`src/rtl/sdram_fill_resp.sv`:
```
// rtl/sdram_fill_resp.sv - burst fill responder: pipelined SDRAM reads streamed into data memory
// Optional length clamp to the data-memory size: define SDRAM_FILL_CLAMP_EN.
module sdram_fill_resp #(
    parameter int ADDR_W  = 25,
    parameter int LEN_W   = 25,
    parameter int DM_AW   = 16,
    parameter int DATA_W  = 32,
    parameter int MAX_OUT = 4
) (
    input  logic              ref_clk,
    input  logic              rst_n,
    input  logic              request,
    input  logic [ADDR_W-1:0] start_addr,
    input  logic [LEN_W-1:0]  length,
    output logic              granted,
    output logic              busy,
    output logic              done,
`ifdef SDRAM_FILL_CLAMP_EN
    output logic              len_err,
`endif
    output logic              sd_rd_req,
    output logic [ADDR_W-1:0] sd_rd_addr,
    input  logic              sd_rd_ack,
    input  logic              sd_rd_valid,
    input  logic [DATA_W-1:0] sd_rd_data,
    output logic              dm_wr_en,
    output logic [DM_AW-1:0]  dm_wr_addr,
    output logic [DATA_W-1:0] dm_wr_data
);

    typedef enum logic [1:0] {
        S_IDLE = 2'd0,
        S_XFER = 2'd1,
        S_DONE = 2'd2
    } state_t;

    localparam logic [LEN_W-1:0] MAX_OUT_L = LEN_W'(MAX_OUT);
    localparam logic [LEN_W-1:0] ONE_L     = LEN_W'(1);

    state_t              state_q, state_d;
    logic [ADDR_W-1:0]   start_q, start_d;
    logic [LEN_W-1:0]    len_q, len_d;
    logic [LEN_W-1:0]    iss_q, iss_d;
    logic [LEN_W-1:0]    rcv_q, rcv_d;
    logic                wr_en_q, wr_en_d;
    logic [DM_AW-1:0]    wr_addr_q, wr_addr_d;
    logic [DATA_W-1:0]   wr_data_q, wr_data_d;

    logic                accept;
    logic [LEN_W-1:0]    outstanding;
    logic                issue_ok;
    logic                rcv_ok;
    logic [LEN_W-1:0]    len_eff;

    assign accept      = (state_q == S_IDLE) && request;
    assign outstanding = iss_q - rcv_q;
    // Request depends only on registered counters, so it cannot drop before the ack.
    assign issue_ok    = (state_q == S_XFER) && (iss_q < len_q) && (outstanding < MAX_OUT_L);
    // Returns with nothing outstanding (stale or stray) never reach data memory.
    assign rcv_ok      = (state_q == S_XFER) && sd_rd_valid && (outstanding != '0);

`ifdef SDRAM_FILL_CLAMP_EN
    localparam logic [LEN_W:0] DM_WORDS = (LEN_W+1)'(1) << DM_AW;

    logic len_err_q, len_err_d;
    logic too_long;

    assign too_long  = {1'b0, length} > DM_WORDS;
    assign len_eff   = too_long ? DM_WORDS[LEN_W-1:0] : length;
    assign len_err_d = len_err_q | (accept && too_long);
    assign len_err   = len_err_q;

    always_ff @(posedge ref_clk or negedge rst_n) begin
        if (!rst_n) begin
            len_err_q <= 1'b0;
        end else begin
            len_err_q <= len_err_d;
        end
    end
`else
    assign len_eff = length;
`endif

    always_ff @(posedge ref_clk or negedge rst_n) begin
        if (!rst_n) begin
            state_q <= S_IDLE;
        end else begin
            state_q <= state_d;
        end
    end

    // Leaving XFER waits for the cycle in which the final write is visible,
    // so busy still covers that write and DONE never carries one.
    always_comb begin
        state_d = state_q;
        case (state_q)
            S_IDLE:  if (request) state_d = S_XFER;
            S_XFER:  if (rcv_q == len_q) state_d = S_DONE;
            S_DONE:  state_d = S_IDLE;
            default: state_d = S_IDLE;
        endcase
    end

    always_comb begin
        granted   = 1'b0;
        busy      = 1'b0;
        done      = 1'b0;
        sd_rd_req = 1'b0;
        case (state_q)
            S_XFER: begin
                granted   = 1'b1;
                busy      = 1'b1;
                sd_rd_req = issue_ok;
            end
            S_DONE: begin
                granted = 1'b1;
                done    = 1'b1;
            end
            default: ;
        endcase
    end

    always_comb begin
        start_d   = start_q;
        len_d     = len_q;
        iss_d     = iss_q;
        rcv_d     = rcv_q;
        wr_en_d   = 1'b0;
        wr_addr_d = wr_addr_q;
        wr_data_d = wr_data_q;
        if (accept) begin
            start_d = start_addr;
            len_d   = len_eff;
            iss_d   = '0;
            rcv_d   = '0;
        end
        if (issue_ok && sd_rd_ack) begin
            iss_d = iss_q + ONE_L;
        end
        if (rcv_ok) begin
            wr_en_d   = 1'b1;
            wr_addr_d = rcv_q[DM_AW-1:0];
            wr_data_d = sd_rd_data;
            rcv_d     = rcv_q + ONE_L;
        end
    end

    always_ff @(posedge ref_clk or negedge rst_n) begin
        if (!rst_n) begin
            start_q   <= '0;
            len_q     <= '0;
            iss_q     <= '0;
            rcv_q     <= '0;
            wr_en_q   <= 1'b0;
            wr_addr_q <= '0;
            wr_data_q <= '0;
        end else begin
            start_q   <= start_d;
            len_q     <= len_d;
            iss_q     <= iss_d;
            rcv_q     <= rcv_d;
            wr_en_q   <= wr_en_d;
            wr_addr_q <= wr_addr_d;
            wr_data_q <= wr_data_d;
        end
    end

    assign sd_rd_addr = start_q + ADDR_W'(iss_q);
    assign dm_wr_en   = wr_en_q;
    assign dm_wr_addr = wr_addr_q;
    assign dm_wr_data = wr_data_q;

endmodule

```
`config.mk`:
```
export PLATFORM = asap7
export DESIGN_NAME = sdram_fill_resp
export DESIGN_NICKNAME = d
export VERILOG_FILES = /design/src/rtl/sdram_fill_resp.sv
export SDC_FILE = /design/constraint.sdc
export NUM_CORES = 1
export LEC_CHECK = 0
export ABC_AREA = 1
export BUFFER_PORTS_ARGS = -buffer_cell BUFx2_ASAP7_75t_R
export CAP_MARGIN = 30
export CORE_MARGIN = 1.5
export CORE_UTILIZATION = 65
export CORNER = WC
export DETAILED_ROUTE_END_ITERATION = 7
export GPL_ROUTABILITY_DRIVEN = 0
export PLACE_DENSITY = 0.95
export RECOVER_POWER = 100
export SLEW_MARGIN = 20
export SYNTH_ARGS = -nofsm -noshare
export SYNTH_HDL_FRONTEND = slang
export SYNTH_SLANG_ARGS = --single-unit
```
`constraint.sdc`:
```
# times in ps, capacitances in fF
create_clock -name ref_clk -period 2000 [get_ports ref_clk]
set_input_delay 100 -clock ref_clk [delete_from_list [all_inputs] [get_ports ref_clk]]
set_output_delay 100 -clock ref_clk [all_outputs]
set_load 0.5 [all_outputs]
```
* Word-level counts from Yosys, hierarchy flattened
Cells that the tools add are included.
** Operators by class
- $lt $le $gt $ge :: 2
- Equal/unequal tests :: 5
- Add/sub/neg operators :: 4
- Muxes and demuxes :: 11
- Reduce and logical (&&, ||, !) cells :: 12
** Operator list (number)
- $mux W25 :: 3
- $add A25 B1 Y25 const B :: 2
- $add A25 B25 Y25 :: 1
- $eq A25 B25 Y1 :: 1
- $lt A25 B25 Y1 :: 1
- $lt A25 B3 Y1 const B :: 1
- $reduce_bool A25 Y1 :: 1
- $sub A25 B25 Y25 :: 1
- $logic_and A1 B1 Y1 :: 6
- $mux W1 :: 5
- $mux W2 :: 2
- $pmux W2 S2 :: 1
- $reduce_bool A2 Y1 :: 2
- $eq A2 B1 Y1 const B :: 1
- $eq A2 B2 Y1 const B :: 1
- $logic_not A2 Y1 :: 1
- $ne A2 B1 Y1 const B :: 1
- $ne A2 B2 Y1 const B :: 1
- $reduce_and A2 Y1 :: 1
- $reduce_or A2 Y1 :: 1
** Word-level totals
- Bits in registers :: 151
- Input bits :: 87

* Depth between registers and ports, before layout
Gate-level depths: netlist (run 1).
- Word-level depth :: 5
- Mapped depth :: 19
- Gate-level depth less buffers :: 17

* Worst setup path after synthesis (run 1)
Ideal clock, no wire load.
- Kind :: reg-to-reg
- Start :: register iss_q[8]
- End :: register rcv_q[14]
- Arrival time :: 654.0 ps
- Setup slack :: 1308.6 ps
- Stages on the path, launching flop included :: 18
- Path buffers :: 2
- Period minus slack after synthesis :: 691.4 ps
- Setup time :: 37.5 ps
- Cells stage by stage :: DFFASRHQNx1 > BUFx6f > INVx1 > NAND2x1 > AOI21x1 > AOI21x1 > OAI21x1 > INVx2 > NAND2x1 > XOR2x2 > NAND3x1 > NOR2x1 > NAND2x1 > INVx1 > AOI21x1 > BUFx3 > NAND2x1 > OAI21x1
** On the way
- Cells in the longest elaborated chain, start to end :: 4
- Elaborated cells on any way between the ends :: 5
** Ends and longest elaborated chain
- start, declared :: line 43 : logic [LEN_W-1:0] iss_q, iss_d;
- start signal, assigned :: line 160 : iss_q <= iss_d;
- $sub A25 B25 Y25 * :: line 56 : assign outstanding = iss_q - rcv_q;
- $reduce_bool A25 Y1 * :: line 60 : assign rcv_ok = (state_q == S_XFER) && sd_rd_valid && (outstanding != '0);
- $logic_and A1 B1 Y1 * :: line 60
- $mux W25 / $reduce_bool A2 Y1 (equally long branches)
- end signal, assigned :: line 161 : rcv_q <= rcv_d;
- end, declared :: line 44 : logic [LEN_W-1:0] rcv_q, rcv_d;
Every way passes the cells marked *; elsewhere a longest branch is shown, timed or not.
A chain may end at the register's enable or synchronous reset.

* Worst setup path in the final report (run 1)
- Start :: register iss_q[8]
- End :: register wr_data_q[7] (netlist: dm_wr_data[7])
** On the way
- Cells in the longest elaborated chain, start to end :: 3
** Ends and longest elaborated chain
- $sub A25 B25 Y25 :: line 56
- $reduce_bool A25 Y1 :: line 60
- $logic_and A1 B1 Y1 :: line 60
- end signal, assigned :: line 164 : wr_data_q <= wr_data_d;
- end, declared :: line 47 : logic [DATA_W-1:0] wr_data_q, wr_data_d;
Every way passes these cells.

==> results of run 1 <==
[final timing paths]
check	startpoint	to	slack [ps]	cells past startpoint
setup reg to reg	iss_q[8]$_DFFE_PN0P_	dm_wr_data[7]$_DFFE_PN0P_	708	18
hold reg to reg	dm_wr_data[29]$_DFFE_PN0P_	dm_wr_data[29]$_DFFE_PN0P_	83	1
min in group asynchronous	rst_n	start_q[21]$_DFFE_PN0P_	109	2
setup / recovery	iss_q[8]$_DFFE_PN0P_	dm_wr_data[7]$_DFFE_PN0P_	708	18
max in group asynchronous	rst_n	dm_wr_addr[11]$_DFFE_PN0P_	1452	3
hold / removal	sd_rd_data[0]	dm_wr_data[0]$_DFFE_PN0P_	7	3
[area by class of cell]
class / count / area (µm²)
Multi-Input combinational cell: 1029 / 114
Fill cell: 1106 / 69.3
Sequential cell: 151 / 57.2
Timing Repair Buffer: 257 / 18.7
Inverter: 192 / 8.53
Tie cell: 151 / 6.60
Clock buffer: 20 / 3.92
Tap cell: 124 / 3.62
Clock inverter: 12 / 1.33
[sequential cells by signal (all words and copies together), names as in the netlist]
name and flops:
dm_wr_en 1, iss_q 25, state_q 2, rcv_q 25, dm_wr_addr 16, dm_wr_data 32
len_q 25, start_q 25
[power by group]
part / total (mW) / internal (mW) / leakage [nW] / switching [mW]
Clock: 0.0644 / 0.0345 / 98.9 / 0.0298
Combinational: 0.201 / 0.0950 / 1790 / 0.104
Sequential: 0.105 / 0.0778 / 335 / 0.0265
Total: 0.370 / 0.207 / 2220 / 0.160
[per-layer routing]
layer,vias up,share of wire (%),wire (µm),GRT usage (%)
M1,5093,-,-,-
M2,7473,29,1230,24.7
M3,1151,55,2340,27.4
M4,214,12,503,2.81
M5,2,4.6,197,3.63
M6,2,0,0,0
M7,-,0.070,3,0
[cells in the mapped netlist]
cell | instances | area [µm²]
OR5x1 | 2 | 0.233
BUFx3 | 28 | 2.45
TIEHIx1 | 1 | 0.0437
AND4x1 | 2 | 0.204
AOI211x1 | 2 | 0.350
OR2x2 | 3 | 0.262
OA21x2 | 11 | 1.12
INVx2 | 8 | 0.467
MAJx2 | 12 | 1.57
AOI22x1 | 4 | 0.583
AND5x1 | 2 | 0.233
XNOR2x1 | 2 | 0.350
BUFx12f | 1 | 0.262
NOR3x1 | 7 | 1.12
AND2x2 | 47 | 4.11
AOI21x1 | 90 | 10.5
BUFx4f | 13 | 1.52
AND3x1 | 20 | 1.75
NAND2x1 | 174 | 15.2
BUFx6f | 7 | 1.02
AO21x1 | 96 | 8.40
AO22x1 | 3 | 0.394
NAND2x2 | 7 | 1.02
XOR2x2 | 118 | 18.9
FAx1 | 1 | 0.204
NOR2x2 | 4 | 0.583
OAI21x1 | 121 | 14.1
BUFx2 | 29 | 2.11
OAI22x1 | 6 | 0.875
XNOR2x2 | 40 | 6.42
DFFASRHQNx1 | 151 | 57.2
INVx1 | 183 | 8.00
INVx3 | 1 | 0.0729
NAND3x1 | 36 | 5.77
NOR2x1 | 210 | 18.4
AO221x1 | 4 | 0.583
OR4x1 | 4 | 0.408
OR3x1 | 1 | 0.0875
[cells by family after synthesis]
group	count (synthesis)
AND/OR/NAND/NOR	519
flip-flops	151
AO/OA/AOI/OAI	337
buffers and inverters	270
XOR/XNOR	160
other	1
adder cells (fa/ha/maj)	13
[worst max-delay path: stages, from the launching register on]
cell and delay, ps:
DFFASRHQNx1 146, INVx1 78, NAND2x1 51, AOI21x1 34, AOI21x1 37, OAI21x1 33, INVx1 41, NAND2x1 24
XOR2x2 54, NAND3x1 24, NOR2x1 32, NAND2x1 26, OAI21x1 21, BUFx2 69, BUFx2 151, BUFx2 172
BUFx2 151, NOR2x1 54, AOI21x1 27
[what timing repair did]
item,CTS,global route
hold buffers,49,33
endpoints found under the setup margin,0,0
setup buffers,0,0
endpoints found under the hold margin,61,33
[per-stage QoR]
stage | setup slack [ps] | utilization (%) | area (µm²) | cells | hold WS [ps]
CTS | 965 | 74.7 | 211 | 1901 | 0.0971
detailed placement | 1020 | 71.6 | 203 | 1820 | 83.9
global placement | 1041 | 71.6 | 203 | 1820 | 82.6
floorplan | 1309 | - | 194 | 1601 | 71.8
global route | 673 | 75.5 | 214 | 1936 | -0.190
finish | 708 | 75.5 | 214 | 1936 | 6.69
==> reports/results.tsv, run 1 <==
stage	metric	value	unit
status	status	finished, violations left	
status	violations	slew limit	
die	die_width	20.0	µm
worst_setup_path	start_kind	register	
power	vdd_ir_drop_max	0.000935	V
global_route	grt_max_degree	80	
detailed_routing	drt-total-wl	4.28	mm
timing	timing.fmax	774	MHz
layout	fin_nets	1887	
timing	tns	0	ps
global_route	grt_pass1_wl	6.35	mm
synth	syn_area	187	µm²
cts	clockBufferDepth	2	
timing	min_period	1292	ps
cts	clock_latency	129	ps
synth	synth-xor-area-share	13.7	%
synth	netlist_instances	1451	
global_route	grt_usage	12.1	%
layout	area_growth	14.3	%
power	power.density	1730	nW/µm²
timing	max_slew.worst_pin.slew	562	ps
timing	hold_viol	0	
timing	max_slew_margin	-75.5	%
layout	drive_gt1_share	29.7	%
die	io_pins	165	
cts	clkTransAtPathRegs	25	ps
global_route	grt_pass1_vias	12500	
layout	final_common_cell	BUFx2	
synth	yosys.area_share.simple	26.4	%
synth	ys_ff_latch	151	
die	dieArea	398	µm²
worst_setup_path	cp.required	2088	ps
die	num_rows	62	
timing	drv_slew	213	
min_path	min_path_type	in2reg	
worst_setup_path	arrival	1380	ps
layout	mostFrequentLayoutCells	BUFx2, NOR2x1, INVx1	
detailed_routing	final_antenna_net_count	0	
timing	setup_viol	0	
synth	avgSynthCellArea	0.129	µm²
power	p_leak	2220	nW
cts	clock_sinks	151	
timing	skew	9.84	ps
power	p_total	0.370	mW
cts	cts_root_buf	BUFx4	
synth	synth_compound_area_share	19.7	%
synth	yosys_warnings	1	
die	start_util	66.1	%
detailed_routing	via_count	13900	
layout	antenna_cells	0	
timing	rsz0062_at_grt	no	
detailed_routing	drc	0	
die	core-area	283	µm²
worst_setup_path	critPathCaptureType	register	
global_route	grt_overflow	0	
worst_setup_path	crit_path_max_fanout	32	
placed_design	io_buffers	164	
detailed_routing	via_per_inst	7.20	
timing	fin_crit_sh	64.6	%
synth	ys_seq_area_share	30.6	%
detailed_routing	firstDrtPassIters	6	
placed_design	post-dp-hpwl	3.09	mm
cts	cts_buffers	17	
detailed_routing	drt_iter0_drc	355	
die	die_h	20.0	µm
synth	synth_fa_ha_area_share	0.951	%
cts	post_cts_resized	0	
cts	h-tree-depth	4	
detailed_routing	wire_per_inst	2.21	µm
synth	synth_comb_area_leader	simple AND/OR/NAND/NOR gates	
worst_setup_path	crit_type	reg2reg	
cts	tritoncts	done	
flow_run	drv_cap	0	
synth	ys_types	38	
(Power assumes the default switching activity.)
==> run 2: changes to the inputs <==
CORE_UTILIZATION = 54   (was 65)
PLACE_DENSITY = 0.91   (was 0.95)
clock period = 1090 ps   (was 2000 ps; I/O delays follow)
==> reports/results.tsv, run 2 (synthesis gave the netlist of run 1 again) <==
stage	metric	value	unit	change
status	status	finished, violations left		
status	violations	slew limit		
timing	max_slew.worst_pin.slew	540	ps	-21.5 ps
timing	hold_ws	5.48	ps	-1.21 ps
worst_setup_path	critPathCaptureType	register		
cts	clock_latency	128	ps	about the same
cts	h-tree-depth	4		unchanged
die	die_h	21.6	µm	+8.3%
die	die_width	21.6	µm	+8.3%
layout	design_area	220	µm²	+3.1%
power	power.density	3100	nW/µm²	+79%
detailed_routing	drt_iter0_drc	296		-17%
min_path	min_path_type	in2reg		
cts	clkTransAtPathRegs	25	ps	about the same
cts	cts_buffers	17		unchanged
worst_setup_path	arrival	1063	ps	-317 ps
detailed_routing	drt-total-wl	4.52	mm	+5.5%
die	num_rows	68		+9.7%
worst_setup_path	crit_type	reg2reg		
worst_setup_path	start_kind	register		
global_route	grt_pass1_vias	13400		+6.8%
cts	clock_sinks	151		unchanged
layout	fill_cells	1396		+26%
timing	timing.fmax	1040	MHz	+35%
placed_design	io_buffers	164		unchanged
timing	tns	0	ps	unchanged
detailed_routing	drc	0		unchanged
timing	rsz0062_at_grt	no		
cts	cts_root_buf	BUFx4		
cts	clockBufferDepth	2		unchanged
die	start_util	54.8	%	-11 points
timing	hold_viol	0		unchanged
flow_run	drv_cap	0		unchanged
timing	drv_slew	245		+15%
global_route	grt_usage	11.7	%	-0.39 points
layout	seq_area	57.2	µm²	unchanged
global_route	grt_pass1_wl	6.92	mm	+9.0%
timing	max_slew_margin	-68.8	%	+6.7 points
placed_design	post-dp-hpwl	3.21	mm	+3.9%
layout	area_growth	17.8	%	
die	core-area	341	µm²	+21%
layout	drive_gt1_share	32.9	%	+3.2 points
detailed_routing	firstDrtPassIters	4		-2
power	p_total	0.683	mW	+85%
layout	final_common_cell	BUFx2		
die	dieArea	467	µm²	+17%
cts	tritoncts	done		
worst_setup_path	crit_path_max_fanout	25		-22%
timing	min_period	958	ps	-334 ps
layout	mostFrequentLayoutCells	BUFx2, NOR2x1, INVx1		
layout	multi_input_area	114	µm²	unchanged
power	vdd_ir_drop_max	0.00145	V	+55%
detailed_routing	final_antenna_net_count	0		unchanged
detailed_routing	wire_per_inst	2.22	µm	+0.43%
global_route	grt_overflow	0		unchanged
timing	fin_crit_sh	87.9	%	+23 points
layout	largest_register_ffs	32		unchanged
layout	fin_nets	1973		+4.6%
detailed_routing	via_per_inst	7.05		-2.0%
timing	skew	8.96	ps	-0.876 ps
power	p_leak	2310	nW	+3.9%
worst_setup_path	cp.required	1195	ps	-893 ps
global_route	grt_max_degree	78		-2.5%
placed_design	dpl-instance-area	203	µm²	+0.31%
detailed_routing	via_count	14300		+2.9%
die	io_pins	165		unchanged
layout	antenna_cells	0		unchanged
timing	setup_viol	0		unchanged
==> run 2: routing by layer <==
metal	global-route usage (%)	vias up	wire, µm	share of wire, %
M7	0	-	0	0
M2	23.2	7793	1370	30
M4	2.34	192	443	9.8
M6	0	0	0	0
M5	3.63	2	206	4.6
M1	-	5265	-	-
M3	27.2	1092	2500	55
==> run 2: power by group <==
group          internal, mW  switching, mW  total [mW]
combinational         0.177          0.193       0.372
sequential            0.143         0.0478       0.191
clock                0.0672         0.0527       0.120
==> run 2: worst max-delay path, cell delays in order, from the launching register on <==
cell and delay, ps:
DFFASRHQNx1 147, INVx1 81, NAND2x1 42, AOI21x1 39, AOI21x1 33, OAI21x1 41, INVx1 40, NAND2x1 30
XOR2x2 46, NAND3x1 32, NOR2x1 30, NAND2x1 29, OAI21x1 59, NAND2x1 221, OAI21x1 55
==> run 2: repair_timing <==
item	in CTS	in global routing
setup buffers	0	0
hold endpoints to repair	159	0
hold buffers	167	0
==> run 2: through the flow <==
stage | setup slack, ps | cells | util, %
3_3_place_gp | 225 | 1835 | 59.6
6_report | 132 | 2034 | 64.6
2_1_floorplan | 399 | 1601 | -
4_1_cts | 161 | 2034 | 64.7
3_5_place_dp | 212 | 1835 | 59.6
5_1_grt | 106 | 2034 | 64.6
==> run 2: layout make-up <==
class	count	share of cell area [%]
flip-flops and latches	151	26.0
inverters	192	3.87
clock buffers	24	1.99
repair buffers	343	11.4
well taps	136	1.80
multi-input cells	1029	51.6
clock inverters	8	0.338
tie cells	151	3.00
==> run 2: final timing paths <==
path	start	end	slack [ps]	depth (start not counted)
max in group asynchronous	rst_n	dm_wr_addr[12]$_DFFE_PN0P_	835	4
max reg2reg	iss_q[8]$_DFFE_PN0P_	rcv_q[10]$_DFFE_PN0P_	132	14
min	request	state_q[0]$_DFFE_PN0P_	5	4
min reg2reg	dm_wr_data[12]$_DFFE_PN0P_	dm_wr_data[12]$_DFFE_PN0P_	85	1
max	iss_q[8]$_DFFE_PN0P_	rcv_q[10]$_DFFE_PN0P_	132	14
min in group asynchronous	rst_n	iss_q[6]$_DFFE_PN0P_	129	4
==> run 3: changes to the inputs <==
REMOVE_ABC_BUFFERS = 1   (was unset)
==> reports/results.tsv, run 3 (synthesis gave the netlist of run 1 again) <==
stage	metric	value	unit	change
timing	rsz0062_at_grt	no		
placed_design	io_buffers	164		unchanged
worst_setup_path	path_cells	NAND2x1 > AOI21x1 > OAI21x1 > NAND2x1 > NAND2x1 > AND2x2 > OAI21x1 > NAND2x1 > OAI21x1 > NOR2x1 > NAND2x2 > NOR2x1 > BUFx2		
worst_setup_path	start_kind	register		
global_route	grt_usage	10.8	%	-0.89 points
die	start_util	54.8	%	unchanged
worst_setup_path	worst-path-buf-inv	1		-1
timing	max_slew.worst_pin.slew	585	ps	+44.8 ps
global_route	grt_pass1_wl	6.51	mm	-6.0%
die	num_rows	68		unchanged
timing	skew	10.0	ps	+1.06 ps
min_path	min_path_type	in2reg		
detailed_routing	firstDrtPassIters	4		unchanged
cts	tritoncts	done		
status	violations	slew limit		
worst_setup_path	cp.required	1036	ps	-160 ps
status	status	finished, violations left		
timing	hold_viol	0		unchanged
timing	min_period	931	ps	-26.5 ps
layout	fin_nets	1989		+0.81%
die	die_width	21.6	µm	unchanged
cts	clockBufferDepth	2		unchanged
global_route	grt_max_degree	83		+6.4%
power	p_total	0.686	mW	+0.35%
cts	clock_latency	130	ps	+2 ps
global_route	grt_overflow	0		unchanged
worst_setup_path	reg2reg_depth	15		+1
layout	antenna_cells	0		unchanged
placed_design	post-dp-hpwl	3.13	mm	-2.6%
detailed_routing	via_per_inst	6.74		-4.5%
layout	mostFrequentLayoutCells	BUFx2, NOR2x1, INVx1		
global_route	grt_pass1_vias	13200		-1.3%
die	dieArea	467	µm²	unchanged
timing	fin_crit_sh	85.4	%	-2.4 points
layout	final_cell_count_no_fill	2050		+0.79%
worst_setup_path	crit_type	reg2out		
detailed_routing	drt-total-wl	4.13	mm	-8.6%
die	core-area	341	µm²	unchanged
timing	timing.fmax	1070	MHz	+2.8%
timing	max_slew_margin	-82.8	%	-14 points
placed_design	dpl-instance-area	203	µm²	-0.13%
power	vdd_ir_drop_max	0.00152	V	+4.8%
worst_setup_path	arrival	877	ps	-186 ps
worst_setup_path	crit_top_cell	NAND2x1		
layout	final_common_cell	BUFx2		
timing	setup_viol	0		unchanged
cts	clock_sinks	151		unchanged
detailed_routing	drc	0		unchanged
cts	clkTransAtPathRegs	27	ps	+2 ps
layout	area_growth	18.5	%	
layout	design_area	222	µm²	+0.61%
cts	h-tree-depth	4		unchanged
worst_setup_path	crit_path_max_fanout	11		-56%
power	power.density	3090	nW/µm²	-0.25%
worst_setup_path	cp_slowest_cell	DFFASRHQNx1		
detailed_routing	via_count	13800		-3.7%
detailed_routing	drt_iter0_drc	213		-28%
worst_setup_path	path_delay_family	simple AND/OR/NAND/NOR gates		
min_path	min_delay_path_depth	4		unchanged
flow_run	drv_cap	0		unchanged
layout	drive_gt1_share	33.4	%	+0.51 points
worst_setup_path	path_depth	13		-1
placed_design	dpl.cell_count	1832		-0.16%
power	p_leak	2330	nW	+0.85%
worst_setup_path	critPathCaptureType	primary output		
detailed_routing	final_antenna_net_count	0		unchanged
cts	cts_root_buf	BUFx4		
die	die_h	21.6	µm	unchanged
detailed_routing	wire_per_inst	2.01	µm	-9.3%
layout	largest_register_ffs	32		unchanged
timing	drv_slew	195		-20%
worst_setup_path	max_stage_delay	149	ps	-72 ps
cts	cts_buffers	17		unchanged
die	io_pins	165		unchanged
run 3: changes by cell type in the layout (fill, tap and decap cells not counted), sizes merged:
cell,before,now
BUF,367,384
INV,200,199
run 3: worst paths after layout:
check	from	to	slack [ps]
max in group asynchronous	rst_n	iss_q[19]$_DFFE_PN0P_	788
min in group asynchronous	rst_n	iss_q[4]$_DFFE_PN0P_	68
worst min register to register	dm_wr_data[3]$_DFFE_PN0P_	dm_wr_data[3]$_DFFE_PN0P_	85
worst max-delay path	iss_q[0]$_DFFE_PN0P_	sd_rd_req	159
worst min-delay path	start_addr[15]	start_q[15]$_DFFE_PN0P_	8
worst max register to register	iss_q[0]$_DFFE_PN0P_	iss_q[22]$_DFFE_PN0P_	177
run 3: stage by stage:
stage / TNS, ps / setup WS, ps / hold slack, ps / utilization (%)
final: 0 / 159 / 7.70 / 65.0
after global routing: 0 / 112 / 0.0695 / 65.0
after detailed placement: 0 / 218 / 84.5 / 59.5
after CTS: 0 / 213 / 1.02 / 64.7
after global placement: 0 / 234 / 82.9 / 59.5
after floorplan: -22136 / -446 / 26.3 / -
run 3: area by class of cell:
class | count | area (µm²)
fillers | 1672 | 119
multi-input cells | 1029 | 114
well taps | 136 | 3.97
flip-flops and latches | 151 | 57.2
clock buffers | 25 | 4.74
tie cells | 151 | 6.60
inverters | 192 | 8.53
repair buffers | 359 | 26.2
clock inverters | 7 | 0.642
run 3: metal layers:
layer	wire length, µm	global-route usage [%]	vias up
M7	0	0	-
M4	419	2.66	140
M1	-	-	5296
M6	0	0	0
M3	2230	24.0	896
M5	122	2.27	0
M2	1360	23.3	7477
run 3: timing repair:
item / in CTS / in global routing
hold buffers: 168 / 17
hold endpoints to repair: 165 / 18
setup buffers: 0 / 0
run 3: worst register-to-register path, stage by stage, from the launching register on:
cell and delay (ps):
DFFASRHQNx1 149, NAND2x1 67, AOI21x1 50, OAI21x1 54, NAND2x1 28, NAND2x1 46
AND2x2 53, OAI21x1 18, NAND2x1 23, OAI21x1 21, NOR2x1 30, NAND2x2 21
NOR2x1 110, BUFx2 140, NAND3x1 44, OAI21x1 19
run 3: where the power goes:
group | internal [mW] | switching (mW)
Sequential | 0.143 | 0.0468
Combinational | 0.178 | 0.191
Clock | 0.0726 | 0.0520
